Note: the PDK is modified. The flow below ran on IHP SG13G2 with a modified .lib file, in which the cells' delays, pin capacitances and power were randomly rescaled. The results are therefore not those of the original IHP SG13G2. The other PDK files (.lef, .gds, wire RC) are unchanged.

==> src/rtl/capture_uart_packetizer.sv <==
// capture_uart_packetizer
//   Drains the capture block's 16-bit transfer FIFO and frames the words into
//   byte packets for a UART transmitter:
//     HEADER, {hi,lo} per word, COUNT, SUM (XOR of payload bytes and COUNT).
//
// Ports
//   clk              system clock (slow domain shared with the capture FIFOs)
//   rst              asynchronous active-low reset
//   dataReadyToRead  capture transfer FIFO not empty
//   dataValid        dataOut valid, one or more cycles after dataRead
//   dataOut[15:0]    capture word
//   dataRead         one-cycle read strobe to the transfer FIFO
//   readyToTransmit  high while idle
//   tx_busy          UART busy; rises the cycle after tx_start
//   tx_start         one-cycle byte launch strobe
//   tx_data[7:0]     byte to send, held until the next tx_start
//   pkt_done         pulses together with the checksum byte launch
module capture_uart_packetizer #(
  parameter int         MAX_WORDS = 128,
  parameter logic [7:0] HEADER    = 8'hA5
) (
  input  logic        clk,
  input  logic        rst,
  input  logic        dataReadyToRead,
  input  logic        dataValid,
  input  logic [15:0] dataOut,
  output logic        dataRead,
  output logic        readyToTransmit,
  input  logic        tx_busy,
  output logic        tx_start,
  output logic [7:0]  tx_data,
  output logic        pkt_done
);

  typedef enum logic [2:0] {
    IDLE, HDR, RD_REQ, RD_WAIT, SEND_HI, SEND_LO, SEND_CNT, SEND_SUM
  } state_e;

  localparam logic [7:0] MAX_W = 8'(MAX_WORDS);

  state_e      state_q, state_d;
  logic [7:0]  count_q, count_d;
  logic [7:0]  csum_q, csum_d;
  logic [15:0] word_q, word_d;
  logic [7:0]  tx_data_q, tx_data_d;
  logic        tx_start_q, tx_start_d;
  logic        pkt_done_q, pkt_done_d;
  logic        guard_q;
  logic        rd;
  logic        can_tx;

  // tx_start is registered, so the UART's busy flag shows up two cycles after
  // the launch decision; guard covers the decision cycle in between.
  assign can_tx = !tx_busy && !guard_q;

  always_comb begin
    state_d    = state_q;
    count_d    = count_q;
    csum_d     = csum_q;
    word_d     = word_q;
    tx_data_d  = tx_data_q;
    tx_start_d = 1'b0;
    pkt_done_d = 1'b0;
    rd         = 1'b0;
    case (state_q)
      IDLE: begin
        if (dataReadyToRead) begin
          count_d = '0;
          csum_d  = '0;
          state_d = HDR;
        end
      end
      HDR: begin
        if (can_tx) begin
          tx_start_d = 1'b1;
          tx_data_d  = HEADER;
          state_d    = RD_REQ;
        end
      end
      RD_REQ: begin
        // An empty FIFO or a full packet both close the packet here.
        if (dataReadyToRead && (count_q < MAX_W)) begin
          rd      = 1'b1;
          state_d = RD_WAIT;
        end else begin
          state_d = SEND_CNT;
        end
      end
      RD_WAIT: begin
        if (dataValid) begin
          word_d  = dataOut;
          state_d = SEND_HI;
        end
      end
      SEND_HI: begin
        if (can_tx) begin
          tx_start_d = 1'b1;
          tx_data_d  = word_q[15:8];
          csum_d     = csum_q ^ word_q[15:8];
          state_d    = SEND_LO;
        end
      end
      SEND_LO: begin
        if (can_tx) begin
          tx_start_d = 1'b1;
          tx_data_d  = word_q[7:0];
          csum_d     = csum_q ^ word_q[7:0];
          count_d    = count_q + 8'd1;
          state_d    = RD_REQ;
        end
      end
      SEND_CNT: begin
        if (can_tx) begin
          tx_start_d = 1'b1;
          tx_data_d  = count_q;
          csum_d     = csum_q ^ count_q;
          state_d    = SEND_SUM;
        end
      end
      SEND_SUM: begin
        if (can_tx) begin
          tx_start_d = 1'b1;
          tx_data_d  = csum_q;
          pkt_done_d = 1'b1;
          state_d    = IDLE;
        end
      end
      default: state_d = IDLE;
    endcase
  end

  always_ff @(posedge clk or negedge rst) begin
    if (!rst) begin
      state_q    <= IDLE;
      count_q    <= '0;
      csum_q     <= '0;
      word_q     <= '0;
      tx_data_q  <= '0;
      tx_start_q <= 1'b0;
      pkt_done_q <= 1'b0;
      guard_q    <= 1'b0;
    end else begin
      state_q    <= state_d;
      count_q    <= count_d;
      csum_q     <= csum_d;
      word_q     <= word_d;
      tx_data_q  <= tx_data_d;
      tx_start_q <= tx_start_d;
      pkt_done_q <= pkt_done_d;
      guard_q    <= tx_start_d;
    end
  end

  // dataRead decodes from RD_REQ directly so it can only ever appear there;
  // RD_REQ always exits after one cycle, so it never repeats back-to-back.
  assign dataRead        = rd;
  assign readyToTransmit = (state_q == IDLE);
  assign tx_start        = tx_start_q;
  assign tx_data         = tx_data_q;
  assign pkt_done        = pkt_done_q;

endmodule

==> config.mk <==
export PLATFORM = ihp-sg13g2
export DESIGN_NAME = capture_uart_packetizer
export DESIGN_NICKNAME = d
export VERILOG_FILES = /design/src/rtl/capture_uart_packetizer.sv
export SDC_FILE = /design/constraint.sdc
export NUM_CORES = 1
export LEC_CHECK = 0
export ABC_AREA = 1
export BUFFER_PORTS_ARGS = -buffer_cell sg13g2_buf_2
export CAP_MARGIN = 30
export CORE_ASPECT_RATIO = 1.5
export CORE_MARGIN = 20
export CORE_UTILIZATION = 36
export DETAILED_ROUTE_END_ITERATION = 16
export LIB_FILES = /design/modified/sg13g2_stdcell_typ_1p20V_25C.lib
export PLACE_DENSITY_LB_ADDON = 0.12
export REMOVE_ABC_BUFFERS = 1
export SLEW_MARGIN = 20
export SYNTH_ARGS = -nofsm -noshare
export SYNTH_HDL_FRONTEND = slang
export SYNTH_SLANG_ARGS = --single-unit
export TNS_END_PERCENT = 30
==> constraint.sdc <==
create_clock -name clk -period 1.04 [get_ports clk]
set_clock_uncertainty 0.2 [all_clocks]
set_input_delay 0.312 -clock clk [delete_from_list [all_inputs] [get_ports clk]]
set_output_delay 0.312 -clock clk [all_outputs]
set_load 0.01 [all_outputs]
==> ihp-sg13g2_excerpts/config.mk <==
# From ihp-sg13g2/config.mk (excerpt)
# A value set with ?= is a default, which the design's own settings replace.
export DONT_USE_CELLS += \
sg13g2_lgcp_1 \
sg13g2_sighold \
sg13g2_slgcp_1 \
sg13g2_dfrbp_2
export IO_PLACER_V ?= Metal2
export IO_PLACER_H ?= Metal3
export MIN_ROUTING_LAYER    ?= Metal2
export MAX_ROUTING_LAYER    ?= Metal5
==> ihp-sg13g2_excerpts/tech.lef <==
# From ihp-sg13g2/lef/sg13g2_tech.lef (excerpt)
LAYER Metal2
  TYPE ROUTING ;
  DIRECTION VERTICAL ;
  PITCH 0.48 ;
  WIDTH 0.20 ;
END Metal2
LAYER Metal3
  TYPE ROUTING ;
  DIRECTION HORIZONTAL ;
  PITCH 0.42 ;
  WIDTH 0.20 ;
END Metal3
LAYER Metal4
  TYPE ROUTING ;
  DIRECTION VERTICAL ;
  PITCH 0.48 ;
  WIDTH 0.20 ;
END Metal4
LAYER Metal5
  TYPE ROUTING ;
  DIRECTION HORIZONTAL ;
  PITCH 0.42 ;
  WIDTH 0.20 ;
END Metal5
# From ihp-sg13g2/lef/sg13g2_stdcell.lef (excerpt)
SITE CoreSite
  CLASS CORE ;
  SIZE 0.48 BY 3.78 ;
END CoreSite
==> ihp-sg13g2_excerpts/setRC.tcl <==
# From ihp-sg13g2/setRC.tcl (excerpt)
# kohm/um and pF/um, for estimates until the routed wires are extracted.
set_layer_rc -layer Metal2 -resistance 2.53519E-03 -capacitance 1.69121E-04
set_layer_rc -layer Metal3 -resistance 1.54329E-03 -capacitance 1.82832E-04
set_layer_rc -layer Metal4 -resistance 6.31424E-04 -capacitance 1.66454E-04
set_layer_rc -layer Metal5 -resistance 6.84051E-04 -capacitance 8.57431E-05
set_wire_rc -signal -resistance 2.07259E-03 -capacitance 1.73072E-04
set_wire_rc -clock -resistance 2.48603E-03 -capacitance 1.44812E-04
==> ihp-sg13g2_excerpts/modified/cells.lib <==
/* modified .lib (not the original values) */
/* An excerpt, not the whole library; the values are the modified ones that the flow read. It holds,
   for a selection of cell families, the type with the most instances after synthesis. It also
   covers part of the worst setup path after synthesis. Delay tables are given for some arcs of that
   path, cut to the rows and columns near its slews and loads. Further tables are examples, with
   their first few index points only. Everything else is left out. */
/* /design/modified/sg13g2_stdcell_typ_1p20V_25C.lib (modified) */
library (sg13g2_stdcell_typ_1p20V_25C) {
  delay_model : table_lookup;
  capacitive_load_unit (1,pf);
  leakage_power_unit : "1pW";
  time_unit : "1ns";
  voltage_unit : "1V";
  input_threshold_pct_fall : 50;
  input_threshold_pct_rise : 50;
  nom_voltage : 1.2;
  output_threshold_pct_fall : 50;
  output_threshold_pct_rise : 50;
  slew_lower_threshold_pct_fall : 20;
  slew_lower_threshold_pct_rise : 20;
  slew_upper_threshold_pct_fall : 80;
  slew_upper_threshold_pct_rise : 80;
  power_lut_template (POWER_7x7ds1) {
    variable_1 : input_transition_time;
    variable_2 : total_output_net_capacitance;
  }
  lu_table_template (TIMING_DELAY_7x7ds1) {
    variable_1 : input_net_transition;
    variable_2 : total_output_net_capacitance;
  }
  power_lut_template (passive_POWER_7x1ds1) {
    variable_1 : input_transition_time;
  }
  cell (sg13g2_a21oi_1) {
    area : 9.072;
    cell_leakage_power : 114.477;
    pin (Y) {
      direction : "output";
      function : "!((A1*A2)+B1)";
      max_capacitance : 0.3;
      timing () {
        related_pin : "A1";
        timing_sense : negative_unate;
        timing_type : combinational;
        cell_rise (TIMING_DELAY_7x7ds1) {
          index_1 ("0.0186, 0.0966");
          index_2 ("0.001, 0.0234");
          values ( \
            "0.03659, 0.139388", \
            "0.0566653, 0.164706" \
          );
        }
      }
    }
    pin (A1) {
      direction : "input";
      capacitance : 0.00415921;
    }
    pin (A2) {
      direction : "input";
      capacitance : 0.0042083;
    }
    pin (B1) {
      direction : "input";
      capacitance : 0.00397204;
    }
  }
  cell (sg13g2_buf_8) {
    area : 23.5872;
    cell_leakage_power : 741.178;
    pin (X) {
      direction : "output";
      function : "A";
      max_capacitance : 2.4;
      timing () {
        related_pin : "A";
        timing_sense : positive_unate;
        timing_type : combinational;
        cell_rise (TIMING_DELAY_7x7ds1) {
          index_1 ("0.0186, 0.0966");
          index_2 ("0.001, 0.1872, 0.312");
          values ( \
            "0.03017, 0.0695039, 0.0931921", \
            "0.0505864, 0.0905553, 0.114163" \
          );
        }
      }
    }
    pin (A) {
      direction : "input";
      capacitance : 0.00839446;
    }
  }
  cell (sg13g2_dfrbpq_1) {
    area : 48.9888;
    cell_leakage_power : 326.73;
    pin (Q) {
      direction : "output";
      function : "IQ";
      max_capacitance : 0.3;
      timing () {
        related_pin : "CLK";
        timing_sense : non_unate;
        timing_type : rising_edge;
        cell_rise (TIMING_DELAY_7x7ds1) {
          index_1 ("0.0186, 0.0966, 0.174");
          index_2 ("0.001, 0.0234, 0.039");
          values ( \
            "0.0828454, 0.117425, 0.140382", \
            "0.102758, 0.137642, 0.160661", \
            "0.116363, 0.151182, 0.174196" \
          );
        }
      }
    }
    pin (CLK) {
      direction : "input";
      capacitance : 0.00290816;
      internal_power () {
        rise_power (passive_POWER_7x1ds1) {
          index_1 ("0.0186, 0.0966");
          values ( \
            "0.00773276, 0.00746235" \
          );
        }
      }
    }
    pin (D) {
      direction : "input";
      capacitance : 0.0014906;
    }
    pin (RESET_B) {
      direction : "input";
      capacitance : 0.00534099;
    }
    ff (IQ,IQN) {
      clear : "RESET_B'";
      clocked_on : "CLK";
      next_state : "D";
    }
  }
  cell (sg13g2_inv_1) {
    area : 5.4432;
    cell_leakage_power : 68.6735;
    pin (Y) {
      direction : "output";
      function : "!(A)";
      max_capacitance : 0.3;
      timing () {
        related_pin : "A";
        timing_sense : negative_unate;
        timing_type : combinational;
        cell_fall (TIMING_DELAY_7x7ds1) {
          index_1 ("0.0186, 0.0966, 0.174");
          index_2 ("0.001, 0.0234");
          values ( \
            "0.0103396, 0.0375171", \
            "0.0206358, 0.061282", \
            "0.0262115, 0.0789854" \
          );
        }
      }
    }
    pin (A) {
      direction : "input";
      capacitance : 0.00338359;
    }
  }
  cell (sg13g2_mux2_1) {
    area : 18.144;
    cell_leakage_power : 177.364;
    pin (X) {
      direction : "output";
      function : "(!S*A0)+(S*A1)";
      max_capacitance : 0.3;
      timing () {
        related_pin : "A0";
        timing_sense : positive_unate;
        timing_type : combinational;
        cell_rise (TIMING_DELAY_7x7ds1) {
          index_1 ("0.0186, 0.0966, 0.174");
          index_2 ("0.001, 0.0234, 0.039");
          values ( \
            "0.0614324, 0.116346, 0.150862", \
            "0.0890472, 0.144219, 0.178811", \
            "0.107839, 0.163705, 0.198408" \
          );
        }
      }
    }
    pin (A0) {
      direction : "input";
      capacitance : 0.0025303;
    }
    pin (A1) {
      direction : "input";
      capacitance : 0.002625;
    }
    pin (S) {
      direction : "input";
      capacitance : 0.00459578;
    }
  }
  cell (sg13g2_nand2_1) {
    area : 7.2576;
    cell_leakage_power : 68.2463;
    pin (Y) {
      direction : "output";
      function : "!(A*B)";
      max_capacitance : 0.3;
      timing () {
        related_pin : "A";
        timing_sense : negative_unate;
        timing_type : combinational;
        cell_rise (TIMING_DELAY_7x7ds1) {
          index_1 ("0.0186, 0.0966");
          index_2 ("0.001, 0.0234");
          values ( \
            "0.0188559, 0.072094", \
            "0.0362756, 0.107496" \
          );
        }
      }
      internal_power () {
        related_pin : "B";
        rise_power (POWER_7x7ds1) {
          index_1 ("0.0186, 0.0966, 0.174");
          index_2 ("0.001, 0.0234, 0.039");
          values ( \
            "0.00195651, 0.00210449, 0.00207974", \
            "0.0018035, 0.00196796, 0.00197317", \
            "0.00192019, 0.0019061, 0.00194332" \
          );
        }
      }
    }
    pin (A) {
      direction : "input";
      capacitance : 0.00300137;
    }
    pin (B) {
      direction : "input";
      capacitance : 0.00309724;
    }
  }
  cell (sg13g2_nor2_1) {
    area : 7.2576;
    cell_leakage_power : 109.459;
    pin (Y) {
      direction : "output";
      function : "!(A+B)";
      max_capacitance : 0.3;
      timing () {
        related_pin : "B";
        timing_sense : negative_unate;
        timing_type : combinational;
        cell_rise (TIMING_DELAY_7x7ds1) {
          index_1 ("0.0186, 0.0966");
          index_2 ("0.001, 0.0234, 0.039");
          values ( \
            "0.0311905, 0.147738, 0.22702", \
            "0.0513201, 0.178805, 0.258175" \
          );
        }
      }
    }
    pin (A) {
      direction : "input";
      capacitance : 0.00294946;
    }
    pin (B) {
      direction : "input";
      capacitance : 0.00283149;
    }
  }
  cell (sg13g2_nor2b_1) {
    area : 9.072;
    pin (Y) {
      direction : "output";
      function : "!(A+!B_N)";
      max_capacitance : 0.3;
      timing () {
        related_pin : "B_N";
        timing_sense : positive_unate;
        timing_type : combinational;
        cell_rise (TIMING_DELAY_7x7ds1) {
          index_1 ("0.0186, 0.0966");
          index_2 ("0.001, 0.0234");
          values ( \
            "0.0632637, 0.178815", \
            "0.0927775, 0.208547" \
          );
        }
      }
    }
    pin (A) {
      direction : "input";
      capacitance : 0.00283578;
    }
    pin (B_N) {
      direction : "input";
      capacitance : 0.00219795;
    }
  }
  cell (sg13g2_o21ai_1) {
    area : 9.072;
    cell_leakage_power : 146.902;
    pin (Y) {
      direction : "output";
      function : "!((A1+A2)*B1)";
      max_capacitance : 0.3;
      timing () {
        related_pin : "A1";
        timing_sense : negative_unate;
        timing_type : combinational;
        cell_rise (TIMING_DELAY_7x7ds1) {
          index_1 ("0.0186, 0.0966");
          index_2 ("0.001, 0.0234");
          values ( \
            "0.0394365, 0.13194", \
            "0.0562555, 0.151059" \
          );
        }
      }
      internal_power () {
        related_pin : "B1";
        rise_power (POWER_7x7ds1) {
          index_1 ("0.0186, 0.0966, 0.174");
          index_2 ("0.001, 0.0234, 0.039");
          values ( \
            "0.00160531, 0.00209212, 0.00208489", \
            "0.00145993, 0.00186839, 0.00190533", \
            "0.00160048, 0.00173127, 0.00186052" \
          );
        }
      }
    }
    pin (A1) {
      direction : "input";
      capacitance : 0.00310183;
    }
    pin (A2) {
      direction : "input";
      capacitance : 0.00307335;
    }
    pin (B1) {
      direction : "input";
      capacitance : 0.00295286;
    }
  }
  cell (sg13g2_xnor2_1) {
    area : 14.5152;
    cell_leakage_power : 173.343;
    pin (Y) {
      direction : "output";
      function : "!(A^B)";
      max_capacitance : 0.3;
      timing () {
        related_pin : "A";
        timing_sense : non_unate;
        timing_type : combinational;
        cell_rise (TIMING_DELAY_7x7ds1) {
          index_1 ("0.0186, 0.0966, 0.174");
          index_2 ("0.001, 0.0234, 0.039");
          values ( \
            "0.0299179, 0.102528, 0.151991", \
            "0.0450658, 0.120221, 0.169883", \
            "0.054476, 0.135502, 0.185594" \
          );
        }
      }
    }
    pin (A) {
      direction : "input";
      capacitance : 0.00657749;
    }
    pin (B) {
      direction : "input";
      capacitance : 0.00595332;
    }
  }
}
(results with the modified .lib)
Word-level counts from Yosys, hierarchy flattened --
Index checks and enable logic that the tools add are counted.
Storage, ports and cells: register bits 45, input port bits 21, word-level logic and storage cells 68
Operators by class: muxes and demuxes 26, bitwise logic cells 3, $add $sub $neg 1, equality and inequality tests 15, reduce and logical (&&, ||, !) cells 15, order comparisons 1
Operator list (number):
- two-way mux 8 bit | 10
- case mux 8 bit (5 select lines) | 1
- case mux 8 bit (4 select lines) | 1
- bitwise XOR 8 bit | 3
- two-way mux 3 bit | 7
- case mux 3 bit (7 select lines) | 1
- case mux 8 bit (2 select lines) | 1
- inequality test 2 bit (second input constant) | 7
- == test 3 bit (second input constant) | 4
- AND reduction 6 bit | 2
- adder 8 x 1 -> 8 bit (second input constant) | 1
- less-than comparator 8 bit (second input constant) | 1
- == test 3 x 2 -> 1 bit (second input constant) | 2
- two-way mux 1 bit | 5
- AND reduction 5 bit | 1
- nonzero test 5 bit | 1
- OR reduction 5 bit | 1
- nonzero test 4 bit | 1
- == test 3 x 1 -> 1 bit (second input constant) | 1
- logical NOT 3 bit | 1
- AND reduction 3 bit | 1
- logical AND 1 bit | 2
- logical NOT 1 bit | 2
- inequality test 2 x 1 -> 1 bit (second input constant) | 1
- other kinds (3) | 3

Logic depth before layout (Yosys ltp) --
word-level depth 4, mapped depth 10, depth with buffers taken out 9

Worst setup path before layout --
Ideal clock, no wire load.
kind input port to output port, start point input dataReadyToRead, end point output dataRead, cell stages on the path 3, path slack 0.015 ns, data arrival time 0.513 ns, cell sequence inv_1 > nor2_1 > nor2b_1
On the way: word-level cells in the longest chain between the ends 3
Ends and longest elaborated chain:
- start: declaration | line 24 | input logic dataReadyToRead,
- logical AND 1 bit | line 82 | if (dataReadyToRead && (count_q < MAX_W)) begin
- two-way mux 1 bit | line 82
- two-way mux 1 bit | line 65 | case (state_q)
- end: declaration | line 27 | output logic dataRead,
Every way passes these cells.

Worst setup path after layout --
Same ends and word-level chain as after synthesis.

Use of the excerpt's cells after synthesis --
Instances and area:
- o21ai_1 | number 54, total area 489.9 um^2
- dfrbpq_1 | number 45, total area 2204.5 um^2
- inv_1 | number 44, total area 239.5 um^2
- nand2_1 | number 41, total area 297.6 um^2
- nor2_1 | number 28, total area 203.2 um^2
- mux2_1 | number 13, total area 235.9 um^2
- xnor2_1 | number 9, total area 130.6 um^2
- nor2b_1 | number 6, total area 54.4 um^2
- a21oi_1 | number 4, total area 36.3 um^2
- buf_8 | number 2, total area 47.2 um^2
- other types (11) | number 28, total area 324.8 um^2
- total | number 274, total area 4263.8 um^2

Worst setup path after synthesis, arc by arc --
Ideal clock, no wire load.
Start of the path: kind input port to output port, input arrival 0.3120 ns
Arc by arc:
- inv_1 | arc A->Y, transitions rise->fall, slew at the input 0.0000 ns, fanout 2, output load 0.0057 pF, cell delay 0.0130 ns, output arrival 0.3250 ns
- nor2_1 | arc B->Y, transitions fall->rise, slew at the input 0.0107 ns, fanout 2, output load 0.0054 pF, cell delay 0.0519 ns, output arrival 0.3768 ns
- nor2b_1 | arc B_N->Y, transitions rise->rise, slew at the input 0.0561 ns, fanout 2, output load 0.0123 pF, cell delay 0.1360 ns, output arrival 0.5129 ns
At the end point: data arrival time 0.5129 ns, required time 0.5280 ns, path slack 0.0151 ns

(results with the modified .lib)
==> results.toml <==
[setup_path]
r2r-start = "state_q[0]$_DFFE_PN0P_"
cpPeakStageDelay_ns = 0.10
required_ns = 0.53
arrival_ns = 0.57
startpoint_type = "primary input"
reg2reg_to = "state_q[0]$_DFFE_PN0P_"
crit_family = "simple AND/OR/NAND/NOR gates"
reg2regPathDepth = 16
crit_chain = "buf_16 -> inv_8 -> nor2_2 -> nor2b_2 -> buf_1 -> buf_2"
end_kind = "output port"
critPathBufInv = 4
crit_fanout = 2
critical_path_class = "primary input to output port"
cp_slowest_cell = "nor2b_2"
r2r_setup_slack_ns = 0.05

[placed_design]
pre_cts_slack_ns = -0.0485
gp_congestion = 0.486
dp_cells = 342
numPortBuffers = 32
hpwl_um = 6260

[job]
drv_cap = 0

[floorplanning]
start_util = 0.376
core.rowCount = 34
core_um2 = 11400
well_tap_count = 0
dieArea_um2 = 22300
die_w_um = 129
io_pins = 33
die_height_um = 173

[cts]
cts_root_buf = "buf_4"
cts.path.max_buffers = 2
cts_tree = "done"
clk_pin_slew_ns = 0.02
numCtsBuffers = 9
cts.sinks = 45
htreeDepth = 3
clk_latency_ns = 0.12

[cells_and_area]
nets = 423
antenna_cells = 0
utilization = 0.498
area_growth_pct = 32.5
drive_gt1_frac = 0.176
fin_cells = 403
n_fill_cell = 705

[global_route]
grt_pass1_wl_um = 13400
antenna_found_initial = 0
grt_pass1_vias = 2218
gr-total-overflow = 0
metal2_usage = 0.144
grt_usage = 0.0540
grt.metal3_usage = 0.0780
grt_max_degree = 9
top_usage_layer = "Metal2"
grtUsagemetal4 = 0

[logic_synthesis]
avgSynthCellArea_um2 = 15.6
yosysSeqAreaShare = 0.517
synth_cells = 274
yosys_warnings = 1
synthesis.area_um2 = 4260
ys_ff_latch = 45
synth_cell_types = 21

[worst_hold_path]
worstHoldStart = "word_q[13]$_DFFE_PN0P_"
min_delay_path_depth = 1
min_path_type = "flop to flop"
min_to = "word_q[13]$_DFFE_PN0P_"

[detailed_routing]
wirelength_um = 8090
routedWlPerCell_um = 20.1
vias = 2103
vias_per_cell = 5.22
route.detailed.drc = 0
first_pass_iters = 4
postRouteAntennaNets = 0
drt_iter0_drc = 124

[sta]
hold_ws_ns = -0.000703
hold_viol = 1
fin_crit_sh = 1.04
clock.fmax_ghz = 0.922
fin_ws_ns = -0.0449
drv_fanout = 0
finalSetupTns_ns = -0.0500
setup_violations = 2
rsz0062_at_grt = "yes"
finalCriticalPeriod_ns = 1.08
maxSlewHeadroom = 0.931
worst_pin_slew_ns = 0.173
drv_slew = 0

[outcome]
violations = "hold timing, setup timing"
status = "finished with violations"

[power]
vdd_drop_max_mv = 13.2
power.leakage_nw = 287
p_per_area_nw_per_um2 = 1020
==> cells in the final DEF, fill, tap and decap left out, drive strengths merged <==
master         n
nand4          1
dfrbpq        45
nand3          7
nand3b         1
dlygate4sd3   31
xnor2          9
nor2b          6
inv           50
nor2          31
nand2         45
o21ai         54
nor3           5
buf          100
mux2          13
a21oi          4
nand2b         1
==> area by class of cell <==
class	count	area [µm²]	area share
Timing Repair Buffer	122	1330	0.235
Clock buffer	9	131	0.0231
Clock inverter	3	16.3	0.00289
Sequential cell	45	2210	0.390
Inverter	47	285	0.0504
Multi-Input combinational cell	177	1680	0.298
==> per-stage QoR <==
stage / power [mW] / cell area (µm²)
final: 5.78 / 5650
after floorplan: 3.81 / 4140
after global routing: 6.26 / 5650
after global placement: 4.64 / 4790
after CTS: 5.79 / 5600
after detailed placement: 4.66 / 4790
==> cell families (layout without fill, tap and decap cells) <==
family	after synthesis	after routing	share of synthesized area
AO/OA/AOI/OAI	58	58	0.123
XOR/XNOR	9	9	0.0306
buffers and inverters	52	181	0.0923
flip-flops	45	45	0.517
multiplexers	13	13	0.0553
AND/OR/NAND/NOR	97	97	0.181
==> worst register-to-register path, stage delays in order (launching register included) <==
cell and delay, ns:
dfrbpq_1 0.14, inv_1 0.04, nand3_1 0.04, buf_2 0.04, nor2b_2 0.03, buf_1 0.03, buf_1 0.03, buf_2 0.04
buf_2 0.03, buf_1 0.03, buf_1 0.03, buf_1 0.03, buf_1 0.03, buf_1 0.03, nand3b_1 0.08, a21oi_1 0.07
inv_1 0.02
==> where the power goes <==
| part | switching (mW) | internal [mW] | total, mW |
|---|---|---|---|
| combinational | 1.32 | 1.30 | 2.62 |
| sequential | 0.214 | 2.30 | 2.51 |
| clock | 0.376 | 0.272 | 0.648 |
| total | 1.91 | 3.87 | 5.78 |
==> layer usage <==
layer,wire length (µm),up-vias
Metal5,0,-
Metal4,136,0
Metal3,3140,25
Metal2,4810,906
Metal1,-,1172
==> registers in the layout (all words and copies together), names as in the netlist <==
name and flops:
count_q 8, csum_q 8, pkt_done 1, guard_q 1, state_q 3, word_q 16
tx_data 8
==> worst max path at each step <==
stage | start | cells after the start | slack, ns | endpoint
final | dataReadyToRead | 6 | -0.04 | dataRead
after global routing | dataReadyToRead | 6 | -0.06 | dataRead
after CTS | dataReadyToRead | 5 | -0.006 | dataRead
after detailed placement | dataReadyToRead | 5 | -0.05 | dataRead
after global placement | dataReadyToRead | 5 | -0.03 | dataRead
after floorplan | state_q[1]$_DFFE_PN0P_ | 4 | -0.05 | word_q[10]$_DFFE_PN0P_
==> cells in the mapped netlist <==
library cell,instances,area share
a21oi_1,4,0.0085
buf_16,1,0.011
buf_4,2,0.0068
buf_8,2,0.011
dfrbpq_1,45,0.52
inv_1,44,0.056
inv_2,2,0.0034
inv_8,1,0.0043
mux2_1,13,0.055
nand2_1,41,0.070
nand2_2,4,0.010
nand2b_1,1,0.0021
nand3_1,7,0.015
nand3b_1,1,0.0030
nand4_1,1,0.0026
nor2_1,28,0.048
nor2_2,3,0.0077
nor2b_1,6,0.013
nor3_1,5,0.011
o21ai_1,54,0.11
xnor2_1,9,0.031
==> repair_timing <==
item | CTS | global route
pin swaps | 1 | 6
gates cloned | 0 | 0
endpoints found under the setup margin | 1 | 18
setup buffers | 15 | 6
hold endpoints to repair | 31 | 0
resized for setup | 6 | 7
hold buffers | 31 | 0
No activity file was read; power rests on OpenSTA's default activity.
